`src/rtl/adc_acq_pkg.sv`:
```
// Shared types, default widths and helpers for the ADC acquisition window generator.
package adc_acq_pkg;

  localparam int SPE_W_DEF     = 32;
  localparam int ADC_DLY_W_DEF = 32;
  localparam int DECIM_W_DEF   = 8;
  localparam int ECHO_W_DEF    = 16;

  typedef enum logic [1:0] {
    ST_IDLE  = 2'd0,
    ST_DELAY = 2'd1,
    ST_ACQ   = 2'd2,
    ST_DRAIN = 2'd3
  } acq_state_t;

  // A stride of zero would never produce a second strobe, so it is treated as one.
  function automatic logic [31:0] eff_decim(input logic [31:0] d);
    logic [31:0] v;
    if (d == 32'd0) begin
      v = 32'd1;
    end else begin
      v = d;
    end
    return v;
  endfunction

endpackage

```
`src/rtl/adc_acq_strobe_gen.sv`:
```
// Stride counter producing the decimated sample strobe once an echo starts sampling.
module adc_acq_strobe_gen
#(
  parameter int DECIM_WIDTH = 8
)
(
  input  logic                   i_clk,
  input  logic                   i_reset,
  input  logic                   i_start,
  input  logic [DECIM_WIDTH-1:0] i_decim,
  input  logic                   i_stop,
  output logic                   o_strobe
);

  logic                   r_active;
  logic                   r_strobe;
  logic [DECIM_WIDTH-1:0] r_cnt;

  // Start issues a strobe in the next cycle; r_cnt then counts down the cycles to the next one.
  always_ff @(posedge i_clk) begin
    if (i_reset) begin
      r_active <= 1'b0;
      r_strobe <= 1'b0;
      r_cnt    <= '0;
    end else if (i_stop) begin
      r_active <= 1'b0;
      r_strobe <= 1'b0;
      r_cnt    <= '0;
    end else if (i_start) begin
      r_active <= 1'b1;
      r_strobe <= 1'b1;
      r_cnt    <= i_decim;
    end else if (r_active) begin
      if ((r_cnt == DECIM_WIDTH'(0)) || (r_cnt == DECIM_WIDTH'(1))) begin
        r_strobe <= 1'b1;
        r_cnt    <= i_decim;
      end else begin
        r_strobe <= 1'b0;
        r_cnt    <= r_cnt - DECIM_WIDTH'(1);
      end
    end else begin
      r_strobe <= 1'b0;
      r_cnt    <= '0;
    end
  end

  assign o_strobe = r_strobe;

endmodule

```
`src/rtl/adc_acq_wingen_mc.sv`:
```
// Converts the sequencer acquisition window into a delayed, decimated ADC sample-strobe
// train, counts echoes across a CPMG train and keeps sticky window-timing fault flags.
module adc_acq_wingen_mc
  import adc_acq_pkg::*;
#(
  parameter int SAMPLES_PER_ECHO_WIDTH = SPE_W_DEF,
  parameter int ADC_INIT_DELAY_WIDTH   = ADC_DLY_W_DEF,
  parameter int DECIM_WIDTH            = DECIM_W_DEF,
  parameter int ECHO_CNT_WIDTH         = ECHO_W_DEF
)
(
  input  logic                              i_clk,
  input  logic                              i_reset,
  input  logic [ADC_INIT_DELAY_WIDTH-1:0]   i_adc_init_delay,
  input  logic [SAMPLES_PER_ECHO_WIDTH-1:0] i_samples_per_echo,
  input  logic [DECIM_WIDTH-1:0]            i_decim,
  input  logic [ECHO_CNT_WIDTH-1:0]         i_num_echoes,
  input  logic                              i_trunc_mode,
  input  logic                              i_err_clr,
  input  logic                              i_acq_wnd,
  output logic                              o_acq_en,
  output logic                              o_acq_gate,
  output logic                              o_busy,
  output logic                              o_echo_done,
  output logic                              o_train_done,
  output logic [ECHO_CNT_WIDTH-1:0]         o_echo_idx,
  output logic                              o_err_short_wnd,
  output logic                              o_err_overlap
);

  acq_state_t                        r_state;
  logic                              r_wnd_prev;
  logic [ADC_INIT_DELAY_WIDTH-1:0]   r_delay;
  logic [SAMPLES_PER_ECHO_WIDTH-1:0] r_left;
  logic [DECIM_WIDTH-1:0]            r_decim;
  logic                              r_trunc;
  logic [ECHO_CNT_WIDTH-1:0]         r_num;
  logic [ECHO_CNT_WIDTH-1:0]         r_echo_idx;
  logic                              r_echo_done;
  logic                              r_train_done;
  logic                              r_gate;
  logic                              r_err_short;
  logic                              r_err_overlap;

  logic                              w_idle;
  logic                              w_rise;
  logic [DECIM_WIDTH-1:0]            w_decim_in;
  logic [DECIM_WIDTH-1:0]            w_decim;
  logic                              w_strobe;
  logic                              w_cut;
  logic                              w_abort_dly;
  logic                              w_start;
  logic                              w_last;
  logic                              w_stop;
  logic                              w_zero_echo;
  logic                              w_enter_drain;
  logic                              w_short_set;
  logic                              w_ovl_set;
  logic [ECHO_CNT_WIDTH-1:0]         w_num_use;
  logic [ECHO_CNT_WIDTH-1:0]         w_idx_inc;
  logic                              w_train_end;

  assign w_idle      = (r_state == ST_IDLE);
  assign w_rise      = i_acq_wnd & ~r_wnd_prev;
  assign w_decim_in  = DECIM_WIDTH'(eff_decim(32'(i_decim)));
  // The stride is taken straight from the input when sampling starts in the rise cycle.
  assign w_decim     = w_idle ? w_decim_in : r_decim;

  // In truncating mode a low window kills the strobe in the very cycle it is seen low.
  assign w_cut       = (r_state == ST_ACQ) & r_trunc & ~i_acq_wnd;
  assign w_abort_dly = (r_state == ST_DELAY) & r_trunc & ~i_acq_wnd;

  assign w_zero_echo = w_idle & w_rise & (i_samples_per_echo == '0);
  assign w_start     = (w_idle & w_rise & (i_samples_per_echo != '0) & (i_adc_init_delay == '0))
                     | ((r_state == ST_DELAY) & ~w_abort_dly
                        & (r_delay <= ADC_INIT_DELAY_WIDTH'(1)));
  assign w_last      = (r_state == ST_ACQ) & w_strobe & (r_left <= SAMPLES_PER_ECHO_WIDTH'(1));
  assign w_stop      = w_cut | w_last;
  assign w_enter_drain = w_zero_echo | w_abort_dly | w_stop;

  assign w_short_set = ((r_state == ST_DELAY) | (r_state == ST_ACQ)) & ~i_acq_wnd;
  assign w_ovl_set   = w_rise & ~w_idle;

  // The train length is captured at the first echo; a zero-sample first echo ends in the
  // same edge it starts, so it must see the live input.
  assign w_num_use   = (w_idle && (r_echo_idx == '0)) ? i_num_echoes : r_num;
  assign w_idx_inc   = r_echo_idx + ECHO_CNT_WIDTH'(1);
  assign w_train_end = (w_num_use != '0) & (w_idx_inc == w_num_use);

  adc_acq_strobe_gen #(
    .DECIM_WIDTH (DECIM_WIDTH)
  ) u_strobe_gen (
    .i_clk    (i_clk),
    .i_reset  (i_reset),
    .i_start  (w_start),
    .i_decim  (w_decim),
    .i_stop   (w_stop),
    .o_strobe (w_strobe)
  );

  // Echo sequencing FSM with echo counting, sticky fault flags and status registers.
  always_ff @(posedge i_clk) begin
    if (i_reset) begin
      r_state       <= ST_IDLE;
      // Tracking the window through reset keeps a window held high from looking like a rise.
      r_wnd_prev    <= i_acq_wnd;
      r_delay       <= '0;
      r_left        <= '0;
      r_decim       <= '0;
      r_trunc       <= 1'b0;
      r_num         <= '0;
      r_echo_idx    <= '0;
      r_echo_done   <= 1'b0;
      r_train_done  <= 1'b0;
      r_gate        <= 1'b0;
      r_err_short   <= 1'b0;
      r_err_overlap <= 1'b0;
    end else begin
      r_wnd_prev    <= i_acq_wnd;
      r_err_short   <= w_short_set | (r_err_short & ~i_err_clr);
      r_err_overlap <= w_ovl_set | (r_err_overlap & ~i_err_clr);

      if (w_enter_drain) begin
        r_echo_done  <= 1'b1;
        r_train_done <= w_train_end;
        r_echo_idx   <= w_train_end ? '0 : w_idx_inc;
      end else begin
        r_echo_done  <= 1'b0;
        r_train_done <= 1'b0;
      end

      case (r_state)
        ST_IDLE: begin
          if (w_rise) begin
            r_trunc <= i_trunc_mode;
            r_decim <= w_decim_in;
            r_left  <= i_samples_per_echo;
            r_delay <= i_adc_init_delay;
            if (r_echo_idx == '0) begin
              r_num <= i_num_echoes;
            end else begin
              r_num <= r_num;
            end
            if (i_samples_per_echo == '0) begin
              r_state <= ST_DRAIN;
            end else if (i_adc_init_delay == '0) begin
              r_state <= ST_ACQ;
              r_gate  <= 1'b1;
            end else begin
              r_state <= ST_DELAY;
            end
          end else begin
            r_state <= ST_IDLE;
          end
        end
        ST_DELAY: begin
          if (w_abort_dly) begin
            r_state <= ST_DRAIN;
          end else if (w_start) begin
            r_state <= ST_ACQ;
            r_gate  <= 1'b1;
          end else begin
            r_delay <= r_delay - ADC_INIT_DELAY_WIDTH'(1);
          end
        end
        ST_ACQ: begin
          if (w_stop) begin
            r_state <= ST_DRAIN;
            r_gate  <= 1'b0;
          end else if (w_strobe) begin
            r_left <= r_left - SAMPLES_PER_ECHO_WIDTH'(1);
          end else begin
            r_left <= r_left;
          end
        end
        ST_DRAIN: begin
          r_state <= ST_IDLE;
        end
        default: begin
          r_state <= ST_IDLE;
          r_gate  <= 1'b0;
        end
      endcase
    end
  end

  assign o_acq_en        = w_strobe & ~w_cut;
  assign o_acq_gate      = r_gate & ~w_cut;
  assign o_busy          = ~w_idle;
  assign o_echo_done     = r_echo_done;
  assign o_train_done    = r_train_done;
  assign o_echo_idx      = r_echo_idx;
  assign o_err_short_wnd = r_err_short;
  assign o_err_overlap   = r_err_overlap;

endmodule

```
`config.mk`:
```
export PLATFORM = ihp-sg13g2
export DESIGN_NAME = adc_acq_wingen_mc
export DESIGN_NICKNAME = d
export VERILOG_FILES = /design/src/rtl/adc_acq_pkg.sv /design/src/rtl/adc_acq_strobe_gen.sv /design/src/rtl/adc_acq_wingen_mc.sv
export SDC_FILE = /design/constraint.sdc
export NUM_CORES = 1
export LEC_CHECK = 0
export ABC_CLOCK_PERIOD_IN_PS = 2150
export BUFFER_PORTS_ARGS = -buffer_cell sg13g2_buf_2
export CORE_MARGIN = 20
export CORE_UTILIZATION = 59
export CTS_CLUSTER_SIZE = 6
export DETAILED_ROUTE_END_ITERATION = 16
export GPL_TIMING_DRIVEN = 0
export PLACE_DENSITY = 0.82
export SLEW_MARGIN = 20
export SYNTH_ARGS = -nofsm -noshare
export SYNTH_HDL_FRONTEND = slang
export SYNTH_SLANG_ARGS = --single-unit
export TNS_END_PERCENT = 100
```
`constraint.sdc`:
```
create_clock -name i_clk -period 2.15 [get_ports i_clk]
set_clock_uncertainty 0.15 [all_clocks]
set_input_delay 0.1075 -clock i_clk [delete_from_list [all_inputs] [get_ports i_clk]]
set_output_delay 0.1075 -clock i_clk [all_outputs]
set_load 0.01 [all_outputs]
```
==> results of run 1 <==
stage by stage:
stage / setup slack (ns) / power (mW) / TNS (ns)
finish: -0.0752 / 7.36 / -0.479
global route: -0.164 / 7.57 / -1.96
CTS: -0.0398 / 7.29 / -0.310
detailed placement: -0.870 / 4.04 / -18.33
global placement: 0.00452 / 3.99 / 0
floorplan: 0.183 / 3.78 / 0
cell families after synthesis:
| logic type | Yosys count | synth area share [%] |
|---|---|---|
| AND/OR/NAND/NOR | 434 | 25.7 |
| AO/OA/AOI/OAI | 272 | 18.8 |
| buffers and inverters | 141 | 8.71 |
| flip-flops | 123 | 39.7 |
| multiplexers | 33 | 3.95 |
| XOR/XNOR | 32 | 3.06 |
| other | 1 | 0.0479 |
critical path: cells and delay by family (launching register included):
kind                   cells  cell delay (ns)
buffers and inverters      8             0.66
DFF                        1             0.21
muxes                      2             0.31
and+or+nand+nor            6             0.77
report_power, final:
group	internal, mW	switching [mW]
Sequential	3.24	0.0633
Clock	2.21	0.927
Combinational	0.417	0.500
cell usage after synthesis, types with 22 or more instances:
cell type,number
a21oi_1,68
a221oi_1,35
a22oi_1,36
and2_1,22
buf_1,57
dfrbpq_1,123
inv_1,44
mux2_1,33
nand2_1,98
nand2b_1,31
nand3_1,39
nor2_1,81
nor3_1,38
nor4_1,44
o21ai_1,103
xnor2_1,25
routing by layer:
metal | global-route usage (%) | vias to the layer above
Metal5 | 0 | -
Metal4 | 2.56 | 14
Metal2 | 36.4 | 4461
Metal3 | 20.4 | 801
Metal1 | - | 4608
worst max path at each step:
stage / slack [ns] / startpoint / cells after the start / end
finish: -0.08 / o_echo_idx[6]$_SDFFE_PP0P_ / 16 / o_train_done$_SDFF_PP0_
global route: -0.16 / o_echo_idx[6]$_SDFFE_PP0P_ / 16 / o_train_done$_SDFF_PP0_
CTS: -0.04 / o_echo_idx[7]$_SDFFE_PP0P_ / 16 / o_train_done$_SDFF_PP0_
detailed placement: -0.87 / o_echo_idx[6]$_SDFFE_PP0P_ / 17 / o_train_done$_SDFF_PP0_
global placement: 0.005 / o_echo_idx[6]$_SDFFE_PP0P_ / 13 / o_train_done$_SDFF_PP0_
floorplan: 0.18 / o_echo_idx[3]$_SDFFE_PP0P_ / 13 / o_train_done$_SDFF_PP0_
placed cells by master, fill, tap and decap left out, types with 6 or more instances in the layout:
cell type	n
and4_1	10
nand2_1	98
nand2b_1	31
xnor2_1	25
or3_1	7
or2_1	13
a22oi_1	36
nor4_2	11
mux2_1	33
nor2_1	79
buf_2	139
nand3_1	39
a21oi_1	68
buf_8	47
and2_1	22
buf_16	25
nor3_1	36
inv_1	49
a21o_1	20
a21oi_2	10
xor2_1	7
nor4_1	34
nand4_1	21
dlygate4sd3_1	92
nor2b_1	10
buf_4	17
o21ai_1	103
dfrbpq_2	6
tiehi	123
buf_1	117
dfrbpq_1	117
a221oi_1	35
sequential cells by signal, summed over array words and instances, names as in the netlist, 2 cells and up:
signal and flops:
o_echo_idx 16, r_delay 32, r_decim 8, r_left 32
r_num 16, u_strobe_gen.r_cnt 8, r_state 2
what timing repair did:
item	CTS	global route
setup buffers	16	13
hold buffers	92	0
pin swaps	18	21
endpoints found under the hold margin	108	0
resized for setup	61	23
setup endpoints to repair	53	67
final cells by class:
| type | count | area [um2] | share of cell area (%) |
|---|---|---|---|
| inverter | 44 | 240 | 1.13 |
| buffer | 90 | 1020 | 4.80 |
| tie | 123 | 893 | 4.20 |
| sequential | 123 | 6040 | 28.4 |
| timing repair buffer | 298 | 3580 | 16.8 |
| multi-input combinational | 771 | 7950 | 37.4 |
| clock buffer | 49 | 1500 | 7.08 |
| clock inverter | 5 | 27.2 | 0.128 |
==> summary.txt, run 1 <==
Status - finished, violations left
Failing checks - max-fanout violations, negative setup slack
Area post-placement - 17500 um2
Worst-path clk slew - 0.02 ns
Die H - 200 um
CP arrival - 2.33 ns
Final instance area - 21200 um2
Area leader, netlist - dfrbpq_1
Launch point of the worst reg-to-reg path - o_echo_idx[6]$_SDFFE_PP0P_
Slew Viols, Final - 0
Starting density of the core - 61.2%
Max-fanout violation count - 1
Hold_ws - 0.106 ns
Critical path's slowest cell - dfrbpq_2
Critical path class - flop to flop
Post-Syn Area - 15200 um2
Final setup fails - 13
Slowest stage delay, CP - 0.21 ns
WP data required - 2.25 ns
Power Density - 346 nW/um2
GP Congestion - 0.535
Metal2 WL - 20200 um
Detailed Route Iter0 Violations - 919
Site Rows - 41
Clk Latency, worst-skew pair - 0.37 ns
Total gr overflow - 0
CP Cell Sequence - buf_16, nor4_2, nand3_1, buf_4, buf_8, nor2_2, buf_8, buf_16, mux2_1, mux2_1, nor4_2, and4_1, buf_8, buf_16, buf_16, and2_1
Slew @ Worst Pin - 0.319 ns
Detailed Routing Iterations Pass 1 - 5
Root buffer cell - buf_8
Final core occ - 85.8%
Fillers - 858
Startpoint types - flop
Leakage - 421 nW
Final worst setup slack - -0.0752 ns
Tcrit/Tclk final - 103%
Drt wl/cell - 29.0 um
DRC Markers - 0
Worst r2r path cells - 16
CTS tree - built
Initial antenna violation count - 0
Total wire length - 43600 um
Setup crit end kind - flop
Vias per inst - 6.58
Inst Count DP - 1335
Maximum VDD drop - 11.8 mV
Netlist cell types - 37
Worst Path Max Fanout - 8
Most used DFF post-synth - dfrbpq_1
Post-Syn Instances - 1036
Hold endpoint - r_wnd_prev$_DFF_P_
GRT Overall Usage - 14.3%
Slew headroom - 87.3%
Min cycle time layout - 2.23 ns
Die ar. - 40100 um2
Most frequent CP cell - buf_16
Final ANT Viol Nets - 0
HP Start - i_acq_wnd
Non-filler cells, final - 1503
Avg Inst Size Synth - 14.6 um2
Number of max-cap violations - 0
Vias - 9884
H-tree levels - 5
Sequential share of the synthesized area - 39.7%
Antenna cell count - 0
Hold Vio Cnt, Final - 0
CTS sink cnt - 123
Core ar. - 24800 um2
Area delta synth->final - 40.1%
Ranking of synthesized cells by area - dfrbpq_1, o21ai_1, nand2_1
IO Count - 116
RSZ-0062 raised after global routing - yes
Synthesis Warnings - 1
Seq cells post-synth - 123
Reg2Reg Setup Slack - -0.08 ns
Hold crit path type - input port to flop
Dpl hpwl - 29200 um
Final #Nets - 1593
DIE WIDTH - 200 um
Metal3 wire length - 17600 um
Port Buffers - 114
Share of the synthesized area in the top cell type - 39.7%
Vias in the first global route - 9431
Worst hold stages - 2
Tap cells - 0
FF-to-FF End - o_train_done$_SDFF_PP0_
Largest net degree at the start of global routing - 17
DR top layer - Metal5
TritonCTS Buffers - 49
Metal4 WL - 5700 um
Share of cells above drive strength 1 - 17.6%
Global-route wire length before repair - 65500 um
Clk buf depth - 3
Achievable Freq - 0.449 GHz
(Power assumes the default switching activity.)
==> run 2, diff against run 1 <==
- BUFFER_PORTS_ARGS: -buffer_cell sg13g2_buf_2 -> -buffer_cell sg13g2_buf_4
==> run 2 against run 1 <==
Utilization up 3.7 points. Register-to-register slack worse by 0.09 ns. Sequential cell count did not move. Wire length increased by 10%. Sequential power barely moved. The flow still finishes with violations (max-fanout violations, negative setup slack). Die area is the same.
==> summary.txt, run 2 (same netlist as run 1, synthesis figures left out) <==
Switch Pwr - 1.53 mW (+2.8%)
Site Rows - 41 (unchanged)
RSZ-0062 raised after global routing - yes
Critical path's slowest cell - dfrbpq_2
Drt wl/cell - 31.5 um (+8.5%)
Critical path class - flop to flop
Flop pwr share - 44.4% (-0.5 points)
Power Density - 336 nW/um2 (-2.9%)
GP Congestion - 0.531 (-0.65%)
Metal3 wire length - 18700 um (+6.5%)
Clk Latency, worst-skew pair - 0.38 ns (about the same)
Slew @ Worst Pin - 0.374 ns (+0.0549 ns)
Metal2 WL - 22200 um (+9.7%)
Family with the most delay on the worst path - simple AND/OR/NAND/NOR gates
Vias - 10518 (+6.4%)
Tap cells - 0 (unchanged)
Logic pwr share - 13.4% (+0.9 points)
Achievable Freq - 0.432 GHz (-3.9%)
Initial antenna violation count - 0 (unchanged)
Leakage - 403 nW (-4.1%)
Global-route wire length before repair - 66600 um (+1.7%)
Most common cell after layout, fill and taps aside - buf_4
Share of cells above drive strength 1 - 18.5% (+0.90 points)
DIE WIDTH - 200 um (unchanged)
Worst-path clk slew - 0.03 ns (about the same)
Most frequent CP cell - buf_16
Final worst setup slack - -0.164 ns (-0.0892 ns)
Slew Viols, Final - 0 (unchanged)
Clk buf depth - 3 (unchanged)
DRC Markers - 0 (unchanged)
Antenna cell count - 0 (unchanged)
Failing checks - max-fanout violations, negative setup slack
Pwr Total - 7.45 mW (+1.2%)
Vias per inst - 6.89 (+4.7%)
Internal Power - 5.92 mW (+0.84%)
Core ar. - 24800 um2 (unchanged)
Port Buffers - 114 (unchanged)
CP arrival - 2.42 ns (+0.09 ns)
Non-filler cells, final - 1527 (+1.6%)
Die ar. - 40100 um2 (unchanged)
TritonCTS Buffers - 49 (unchanged)
Hold crit path type - input port to flop
Largest net degree at the start of global routing - 17 (unchanged)
Worst hold stages - 2 (unchanged)
Buf/Inv on CP - 9 (+1)
Slowest stage delay, CP - 0.19 ns (-0.02 ns)
Worst Path Max Fanout - 8 (unchanged)
CP Cell Sequence - buf_4, buf_16, nor4_2, nand2_1, buf_2, buf_8, nor2_2, buf_8, buf_16, mux2_1, mux2_1, nor4_2, and4_1, buf_8, buf_16, buf_16, and2_1
WP data required - 2.25 ns (about the same)
Metal4 WL - 6730 um (+18%)
Worst r2r path cells - 17 (+1)
Status - finished, violations left
Final setup fails - 19 (+6)
Total wire length - 48000 um (+10%)
Inst Count DP - 1335 (unchanged)
Stages on the worst setup path - 17 (+1)
Clk pwr share - 42.2% (-0.4 points)
Tcrit/Tclk final - 108% (+4.2 points)
Min cycle time layout - 2.31 ns (+0.0892 ns)
CTS tree - built
Vias in the first global route - 9487 (+0.59%)
Total gr overflow - 0 (unchanged)
Commonest non-fill, non-tap cells in the layout - buf_4, buf_1, tiehi
Max-fanout violation count - 1 (unchanged)
Net Sw Frac - 20.5% (+0.31 points)
Starting density of the core - 61.2% (unchanged)
Dpl hpwl - 29900 um (+2.5%)
GRT Overall Usage - 14.4% (+0.11 points)
Root buffer cell - buf_8
Slew headroom - 85.1% (-2.2 points)
Number of max-cap violations - 0 (unchanged)
IO Count - 116 (unchanged)
Final #Nets - 1617 (+1.5%)
Maximum VDD drop - 8.80 mV (-26%)
Area delta synth->final - 46.1%
Startpoint types - flop
Setup crit end kind - flop
H-tree levels - 5 (unchanged)
Largest registers - r_delay (32), r_left (32)
Final ANT Viol Nets - 0 (unchanged)
Hold Vio Cnt, Final - 0 (unchanged)
CTS sink cnt - 123 (unchanged)
Die H - 200 um (unchanged)
Detailed Routing Iterations Pass 1 - 5 (unchanged)
Detailed Route Iter0 Violations - 1067 (+16%)
==> run 2: cell count changes in the layout (fill, tap and decap cells not counted), sizes merged <==
cell,before,now
buf,345,369
==> run 2: cell type report <==
cell class,instances,area [um2]
repair buffers,319,4430
clock buffers,49,1500
multi-input cells,771,7960
inverters,44,240
tie cells,123,893
plain buffers,93,1070
flip-flops and latches,123,6040
clock inverters,5,27.2
fillers,704,2620
==> run 2: path summary, 6_finish.rpt <==
path,startpoint,to,slack (ns)
max,o_echo_idx[0]$_SDFFE_PP0P_,o_train_done$_SDFF_PP0_,-0.16
min,i_acq_wnd,r_wnd_prev$_DFF_P_,0.09
max reg2reg,o_echo_idx[0]$_SDFFE_PP0P_,o_train_done$_SDFF_PP0_,-0.16
min reg2reg,r_decim[1]$_SDFFE_PP0P_,r_decim[1]$_SDFFE_PP0P_,0.15
==> run 2: routing by layer <==
layer,share of wire [%],GRT usage [%]
Metal3,39,21.1
Metal5,0.87,0
Metal4,14,1.27
Metal2,46,37.3
==> run 2: metrics by stage <==
stage / setup TNS, ns / hold WS [ns] / area [um2] / utilization, % / worst slack [ns]
2_1_floorplan: 0 / -0.0103 / 16100 / - / 0.183
3_3_place_gp: 0 / 0.0770 / 17700 / 71.5 / 0.00223
3_5_place_dp: -24.65 / 0.0769 / 18200 / 73.3 / -0.828
4_1_cts: -0.0356 / 0.0740 / 21700 / 87.6 / -0.0128
5_1_grt: -4.11 / 0.0711 / 22200 / 89.4 / -0.241
6_report: -2.09 / 0.0881 / 22200 / 89.4 / -0.164
==> run 2: timing repair <==
item,CTS,global route
pin swaps,17,31
setup endpoints to repair,89,69
setup buffers,17,34
endpoints found under the hold margin,107,0
hold buffers,92,0
gates resized for setup,71,40
==> run 2: worst register-to-register path, stage delays in order, from the launching register on <==
cell and delay, ns:
dfrbpq_2 0.19, buf_4 0.09, buf_16 0.08, nor4_2 0.18, nand2_1 0.09, buf_2 0.10
buf_8 0.08, nor2_2 0.09, buf_8 0.10, buf_16 0.07, mux2_1 0.17, mux2_1 0.15
nor4_2 0.14, and4_1 0.19, buf_8 0.10, buf_16 0.08, buf_16 0.07, and2_1 0.08
==> run 2: power by group through the flow <==
stage	registers [mW]	clock network, mW	logic [mW]
final	3.30	3.15	1.00
after global routing	3.31	3.27	1.06
after CTS	3.30	3.12	0.900
after detailed placement	3.32	0	0.760
after global placement	3.32	0	0.712
after floorplan	3.30	0	0.477
